`config.mk`:
```
export PLATFORM = ihp-sg13g2
export DESIGN_NAME = apb_wrr_arbiter
export DESIGN_NICKNAME = d
export VERILOG_FILES = /design/src/rtl/apb_wrr_arbiter.sv
export SDC_FILE = /design/constraint.sdc
export NUM_CORES = 1
export LEC_CHECK = 0
export CAP_MARGIN = 20
export CORE_MARGIN = 22
export CORE_UTILIZATION = 55
export DETAILED_ROUTE_END_ITERATION = 7
export DONT_BUFFER_PORTS = 1
export PLACE_DENSITY = 0.73
export SETUP_SLACK_MARGIN = 0.05
export SYNTH_ARGS = -nofsm -noshare
export SYNTH_HDL_FRONTEND = slang
export SYNTH_SLANG_ARGS = --single-unit
```
`constraint.sdc`:
```
create_clock -name pclk -period 3.1 [get_ports pclk]
set_input_delay 0.62 -clock pclk [delete_from_list [all_inputs] [get_ports pclk]]
set_output_delay 0.62 -clock pclk [all_outputs]
set_load 0.02 [all_outputs]
```
`src/rtl/apb_wrr_arbiter.sv`:
```
// apb_wrr_arbiter: shares one downstream APB completer among M requesters.
// Arbitration is weighted round-robin. Each grant runs its own SETUP and ACCESS
// phases, and an optional ACCESS-phase timeout returns an error response.
module apb_wrr_arbiter #(
  parameter int M              = 2,
  parameter int ADDR_WIDTH     = 32,
  parameter int DATA_WIDTH     = 32,
  parameter int WEIGHT_WIDTH   = 4,
  parameter int TIMEOUT_CYCLES = 256,
  localparam int STRB_WIDTH    = DATA_WIDTH / 8,
  localparam int OW            = (M > 1) ? $clog2(M) : 1
) (
  input  logic                       pclk,
  input  logic                       preset,
  input  logic [M*WEIGHT_WIDTH-1:0]  cfg_weights,
  input  logic [M-1:0]               m_apb_psel,
  input  logic [M-1:0]               m_apb_penable,
  input  logic [M-1:0]               m_apb_pwrite,
  input  logic [M*3-1:0]             m_apb_pprot,
  input  logic [M*ADDR_WIDTH-1:0]    m_apb_paddr,
  input  logic [M*DATA_WIDTH-1:0]    m_apb_pwdata,
  input  logic [M*STRB_WIDTH-1:0]    m_apb_pstrb,
  output logic [M-1:0]               m_apb_pready,
  output logic [M-1:0]               m_apb_pslverr,
  output logic [M*DATA_WIDTH-1:0]    m_apb_prdata,
  output logic                       s_apb_psel,
  output logic                       s_apb_penable,
  output logic                       s_apb_pwrite,
  output logic [2:0]                 s_apb_pprot,
  output logic [ADDR_WIDTH-1:0]      s_apb_paddr,
  output logic [DATA_WIDTH-1:0]      s_apb_pwdata,
  output logic [STRB_WIDTH-1:0]      s_apb_pstrb,
  input  logic                       s_apb_pready,
  input  logic                       s_apb_pslverr,
  input  logic [DATA_WIDTH-1:0]      s_apb_prdata,
  output logic [OW-1:0]              arb_owner,
  output logic                       arb_busy,
  output logic                       timeout_event
);

  localparam int TW = (TIMEOUT_CYCLES > 1) ? $clog2(TIMEOUT_CYCLES) : 1;
  localparam logic [TW-1:0] TLIMIT = TW'((TIMEOUT_CYCLES > 0) ? (TIMEOUT_CYCLES - 1) : 0);
  localparam logic [WEIGHT_WIDTH-1:0] WONE = WEIGHT_WIDTH'(1);

  typedef enum logic [1:0] {IDLE, SETUP, ACCESS} state_t;

  state_t                   state_q, state_d;
  logic [OW-1:0]            owner_q;
  logic [WEIGHT_WIDTH-1:0]  credit_q;
  logic [TW-1:0]            tcount_q;

  logic                     pwrite_q;
  logic [2:0]               pprot_q;
  logic [ADDR_WIDTH-1:0]    paddr_q;
  logic [DATA_WIDTH-1:0]    pwdata_q;
  logic [STRB_WIDTH-1:0]    pstrb_q;

  logic                     req_any;
  logic                     keep;
  logic [OW-1:0]            winner;
  logic [OW-1:0]            cand;
  logic [WEIGHT_WIDTH-1:0]  win_weight;
  logic [WEIGHT_WIDTH-1:0]  load_credit;
  logic                     xfer_done;
  logic                     xfer_tmo;
  logic                     finish;

  // Requester penable carries no information here: grants and phases follow psel alone.
  logic unused_penable;
  assign unused_penable = ^m_apb_penable;

  assign xfer_done = (state_q == ACCESS) && s_apb_pready;
  assign xfer_tmo  = (TIMEOUT_CYCLES > 0) && (state_q == ACCESS) && !s_apb_pready
                     && (tcount_q == TLIMIT);
  assign finish    = xfer_done || xfer_tmo;

  // Pick the winner: the owner keeps the grant while it has credit, else scan cyclically from owner+1.
  always_comb begin
    req_any = |m_apb_psel;
    keep    = m_apb_psel[owner_q] && (credit_q != '0);
    winner  = owner_q;
    cand    = owner_q;
    if (!keep) begin
      for (int k = M; k >= 1; k--) begin
        cand = OW'((int'(owner_q) + k) % M);
        if (m_apb_psel[cand]) winner = cand;
      end
    end
    win_weight  = cfg_weights[int'(winner)*WEIGHT_WIDTH +: WEIGHT_WIDTH];
    load_credit = (win_weight == '0) ? WONE : win_weight;
  end

  // State register for the IDLE/SETUP/ACCESS sequencer.
  always_ff @(posedge pclk or posedge preset) begin
    if (preset) state_q <= IDLE;
    else        state_q <= state_d;
  end

  // Next-state logic: one SETUP cycle per grant, then ACCESS until a response or a timeout.
  always_comb begin
    state_d = state_q;
    case (state_q)
      IDLE:    if (req_any) state_d = SETUP;
      SETUP:   state_d = ACCESS;
      ACCESS:  if (finish) state_d = IDLE;
      default: state_d = IDLE;
    endcase
  end

  // Owner, credit and timeout bookkeeping, plus the payload captured once at grant.
  always_ff @(posedge pclk or posedge preset) begin
    if (preset) begin
      owner_q  <= OW'(M - 1);
      credit_q <= '0;
      tcount_q <= '0;
      pwrite_q <= 1'b0;
      pprot_q  <= '0;
      paddr_q  <= '0;
      pwdata_q <= '0;
      pstrb_q  <= '0;
    end else begin
      case (state_q)
        IDLE: begin
          if (req_any) begin
            owner_q  <= winner;
            if (!keep) credit_q <= load_credit;
            pwrite_q <= m_apb_pwrite[winner];
            pprot_q  <= m_apb_pprot[int'(winner)*3 +: 3];
            paddr_q  <= m_apb_paddr[int'(winner)*ADDR_WIDTH +: ADDR_WIDTH];
            pwdata_q <= m_apb_pwdata[int'(winner)*DATA_WIDTH +: DATA_WIDTH];
            pstrb_q  <= m_apb_pstrb[int'(winner)*STRB_WIDTH +: STRB_WIDTH];
          end
        end
        SETUP: tcount_q <= '0;
        ACCESS: begin
          if (finish) begin
            if (credit_q != '0) credit_q <= credit_q - WONE;
          end else begin
            tcount_q <= tcount_q + TW'(1);
          end
        end
        default: ;
      endcase
    end
  end

  // Route the completion (or the timeout error) back to the owner only; everyone else sees zeros.
  always_comb begin
    m_apb_pready  = '0;
    m_apb_pslverr = '0;
    m_apb_prdata  = '0;
    timeout_event = 1'b0;
    if (xfer_done) begin
      m_apb_pready[owner_q]  = 1'b1;
      m_apb_pslverr[owner_q] = s_apb_pslverr;
      m_apb_prdata[int'(owner_q)*DATA_WIDTH +: DATA_WIDTH] = s_apb_prdata;
    end else if (xfer_tmo) begin
      m_apb_pready[owner_q]  = 1'b1;
      m_apb_pslverr[owner_q] = 1'b1;
      timeout_event          = 1'b1;
    end
  end

  assign s_apb_psel    = (state_q != IDLE);
  assign s_apb_penable = (state_q == ACCESS);
  assign s_apb_pwrite  = pwrite_q;
  assign s_apb_pprot   = pprot_q;
  assign s_apb_paddr   = paddr_q;
  assign s_apb_pwdata  = pwdata_q;
  assign s_apb_pstrb   = pstrb_q;
  assign arb_owner     = owner_q;
  assign arb_busy      = (state_q != IDLE);

endmodule

```
## After elaboration in Yosys (flattened, before gate mapping)

Cells that the tools add are included.

| storage, ports and cells | value |
|---|---|
| output and inout port bits | 145 |
| flip-flop bits (word level) | 87 |
| logic and storage cells | 85 |

| operators by class | value |
|---|---|
| eq/ne operators | 8 |
| bitwise gates (word level) | 2 |
| reductions and logical operators | 18 |
| add/sub/neg operators | 5 |
| magnitude comparators | 5 |
| multiply operators | 1 |
| shift-type cells | 7 |
| muxes and demuxes | 30 |

Operators with widths:

| kind | number |
|---|---|
| indexed part select 64 x 7 -> 32 bit | 2 |
| bitwise AND 64 bit | 1 |
| two-way mux 64 bit | 1 |
| variable shift 32 x 33 -> 64 bit, first input constant | 1 |
| indexed part select 32 x 33 -> 64 bit | 1 |
| negation 6 -> 33 bit | 1 |
| two-way mux 4 bit | 5 |
| one-hot mux 8 bit (2 select lines) | 1 |
| indexed part select 8 x 4 -> 4 bit | 2 |
| two-way mux 1 bit | 14 |
| two-way mux 2 bit | 5 |
| adder 8 x 1 -> 8 bit, second input constant | 1 |
| equality test 8 bit, second input constant | 1 |
| < comparator 1 x 2 -> 1 bit, second input constant | 4 |
| two-way mux 8 bit | 1 |
| one-hot mux 4 bit (2 select lines) | 1 |
| inequality test 2 bit, second input constant | 3 |
| one-hot mux 2 bit (3 select lines) | 1 |
| AND reduction 2 bit | 3 |
| nonzero test 2 bit | 3 |
| indexed part select 6 x 4 -> 3 bit | 1 |
| logical AND 1 bit | 5 |
| AND reduction 5 bit | 1 |
| logical NOT 4 bit | 1 |
| other kinds (14) | 16 |

## Logic depth before layout (Yosys ltp)

| depth | value |
|---|---|
| depth after elaboration | 12 |
| gate-level depth with buffers | 9 |
| gate-level depth less buffers | 6 |

## Worst setup path before layout

Ideal clock, no wire load.

| timing path | value |
|---|---|
| kind | input to output |
| start | input port s_apb_pready |
| end | output port m_apb_prdata[10] |
| buffers on the path | 2 |
| setup slack | 1.182 ns |
| arrival | 1.298 ns |
| stages | 5 |
| required time | 2.480 ns |
| path through | buf_1 -> inv_1 -> nor3_1 -> buf_1 -> and2_1 |

| on the way | value |
|---|---|
| longest elaborated chain between the ends | 2 |

RTL lines:

| element | line | RTL |
|---|---|---|
| start: declaration | 33 | `input logic s_apb_pready,` |
| logical AND 1 bit | 72 | `assign xfer_done = (state_q == ACCESS) && s_apb_pready;` |
| two-way mux 64 bit | 153 | `if (xfer_done) begin` |
| end: declaration | 25 | `output logic [M*DATA_WIDTH-1:0] m_apb_prdata,` |

Every way passes these cells.

## Final worst setup path

| timing path | value |
|---|---|
| start | register owner_q (netlist: arb_owner) |
| end | output port m_apb_prdata[3] |

| on the way | value |
|---|---|
| longest elaborated chain between the ends | 4 |

RTL lines:

| element | line | RTL |
|---|---|---|
| start: declaration | 48 | `logic [OW-1:0] owner_q;` |
| start signal: assignment | 113 | `owner_q <= OW'(M - 1);` |
| start signal: assignment | 125 | `owner_q <= winner;` |
| negation 6 -> 33 bit (*) | 156 | `m_apb_prdata[int'(owner_q)*DATA_WIDTH +: DATA_WIDTH] = s_apb_prdata;` |
| indexed part select 32 x 33 -> 64 bit or variable shift 32 x 33 -> 64 bit (tied branches) | 156 |  |
| bitwise AND 64 bit (no source line) (*) | - |  |
| two-way mux 64 bit (*) | 153 |  |

Every way passes the cells marked *; elsewhere a longest branch is shown, timed or not.

==> flow_summary.toml <==
[run_status]
run_status = "finished with violations"
failed_checks = "max-fanout violations"

[place]
portBuffers = 0
post-place-cells = 456
gp_congestion = 0.6408
dp_hpwl_mm = 18.69

[finish]
drive_gt1_frac = 0.08091
seqCellArea_um2 = 4262
nFillCells = 798
fin_cells = 482
area_delta_synth_final_pct = 3.499
diodes = 0
multiInputGateArea_um2 = 4200
layout.nets = 667

[die]
die_h_um = 172.1
design.die.area_um2 = 29610
fp.dieW_um = 172.1
start_util = 0.5665
ios = 337
tap_cells = 0
rows = 33
core_region_area_um2 = 15930

[synth]
synth_comb_area_leader = "multiplexers"
synth.distinct_cells = 30
avgSynthCellArea_um2 = 20.51
yosysTopAreaCellShare = 0.4724
yosysSeqAreaShare = 0.4724
synthTopCellsByCount = "mux2_1 (133), dfrbpq_1 (87), and2_1 (66)"
synthSimpleGateAreaFrac = 0.1347
ys_seq_elements = 87
synthFlopType = "dfrbpq_1"
yosysTopAreaCell = "dfrbpq_1"
yosysMostFrequentCell = "mux2_1"
synth_area_um2 = 9023
syn-num-nets = 632
ys_top_cells_by_area = "dfrbpq_1 (47%), mux2_1 (27%), and2_1 (6.6%), mux2_2 (3.1%), buf_8 (2.4%)"
synthMuxAreaShare = 0.2984
synth-compound-area-share = 0.02754
yosys_warnings = 1
synth_cells = 440
synth_xor_area_frac = 0.004826

[critical_path]
worstSetupPathDepth = 6
r2r_start = "credit_q[0]"
required_ns = 2.48
crit_path_end = "m_apb_prdata[3]"
critPathKind = "register to output port"
cp_max_fo = 8
r2r_end = "s_apb_pwdata[10]"
critPathLaunch = "arb_owner"
ff2ff_path_depth = 8
critPathBufInv = 4
crit_path_top_delay_cell = "nor3_1"
critPathMaxStageDelay_ns = 0.26
worstPathArrival_ns = 1.65
cp_common_cell = "buf_1"
crit_family = "buffers and inverters"
start_kind = "register"
crit_chain = "inv_2 -> nor3_1 -> buf_1 -> buf_1 -> buf_1 -> and2_1"
r2r_setup_slack_ns = 1.09
worstSetupEndpointType = "output port"

[route]
vias = 3257
drc = 0
totalWireLength_mm = 21.52
postRouteAntennaNets = 0
vias_per_cell = 6.757
first_pass_iters = 4
routedWlPerCell_um = 44.66
drtIter0Drc = 144

[clocking]
cts_max_level = 4
cts-buffers-inserted = 17
postCtsSetupBuffers = 0
cts-root-buf = "buf_4"
clockBufferDepth = 2
cts_tree = "done"
hold_buffers = 0
cts_resized = 0
clock_latency_ns = 0.33
clkTransAtPathRegs_ns = 0.03
cts_sinks = 87

[pwr]
clkPwrFrac = 0.142
power_switching_uw = 1410
p_sw_frac = 0.2929
power_frac_comb = 0.270
power_leakage_uw = 0.4708
p_seq_frac = 0.587
p_int_uw = 3402
powerDensity_nw_per_um2 = 515.3
ir_drop_uv = 5270

[grt]
grt_usage = 0.09412
grt-ovfl-total = 0
grt_pass1_vias = 3515
antenna_found_initial = 0
grt_first_pass_wirelength_mm = 29.92
grt_max_degree = 17

[job]
max_cap_violations = 0

[timing]
fin_setup_tns_ns = 0
finClkSkew_ns = 0.002294
finalSetupViolations = 0
layout_min_cycle_time_ns = 2.267
max_freq_ghz = 0.4411
rsz0062_at_grt = "no"
hold_ws_ns = 0.3095
relSlewSlack = 0.7870
finalCritPeriodShare = 0.7313
slew_viol_final = 0
finalHoldViolations = 0
worstMarginPinSlew_ns = 0.5340
fanout_violations = 1

[hold_path]
hold_class = "register to register"
power by group through the flow:
stage	Clock [µW]	Combinational [µW]	Sequential, µW
after global placement	0	1280	2850
after global routing	745	1420	2880
after detailed placement	0	1300	2860
after floorplan	0	1250	2690
final	685	1300	2830
after CTS	698	1320	2840
area by class of cell:
type / instances / share of cell area
sequential: 87 / 0.4564
timing repair buffer: 49 / 0.03925
clock inverter: 9 / 0.005246
clock buffer: 17 / 0.04197
multi-input combinational: 308 / 0.4498
inverter: 12 / 0.007383
state kept, by name, summed over array words and instances (netlist names):
| register | flops |
|---|---|
| arb_owner | 1 |
| credit_q | 4 |
| s_apb_paddr | 32 |
| s_apb_pprot | 3 |
| s_apb_pstrb | 4 |
| s_apb_pwdata | 32 |
| s_apb_pwrite | 1 |
| state_q | 2 |
| tcount_q | 8 |
cells in the final DEF (no fill, tap or decap), drive strengths merged, types with 2 or more instances in the layout:
cell type  netlist  routed
a221oi           3       3
nor2b            3       3
dfrbpq          87      87
and2            66      66
inv             12      21
mux2           147     147
nand2b           6       6
nor4             4       4
nor3             8       8
nand3           12      12
nor2            13      13
or2              2       2
nand2           13      13
a21oi            7       7
and4             2       2
a22oi            3       3
o21ai           12      12
buf             33      66
xnor2            2       2
logic make-up after synthesis:
logic type	after synthesis
mux	147
simple gates	133
flops	87
buf+inv	45
compound gates	25
xor+xnor	3
metal layers:
layer	vias to the layer above	global-route usage	wire length (µm)	part of all wire
Metal4	0	0	150	0.0070
Metal2	1552	0.2406	11760	0.55
Metal1	1669	-	-	-
Metal3	36	0.1469	9610	0.45
Metal5	-	0	0	0
through the flow:
step / worst slack [ns] / util / total power (µW) / area, µm²
after detailed placement: 0.8793 / 0.5587 / 4165 / 8898
final: 0.8330 / 0.5864 / 4813 / 9339
after global placement: 0.9319 / 0.5587 / 4123 / 8898
after floorplan: 0.7674 / - / 3932 / 9023
after CTS: 0.7909 / 0.5864 / 4858 / 9339
after global routing: 0.6518 / 0.5864 / 5042 / 9339
how the worst min path moves through the flow:
stage	from	cells after the start	end
final	tcount_q[4]	1	tcount_q[4]
after global routing	tcount_q[7]	2	tcount_q[7]
after CTS	tcount_q[4]	1	tcount_q[4]
after detailed placement	tcount_q[4]	1	tcount_q[4]
after global placement	tcount_q[7]	2	tcount_q[7]
after floorplan	tcount_q[7]	2	tcount_q[7]
No activity file was read; power rests on OpenSTA's default activity.
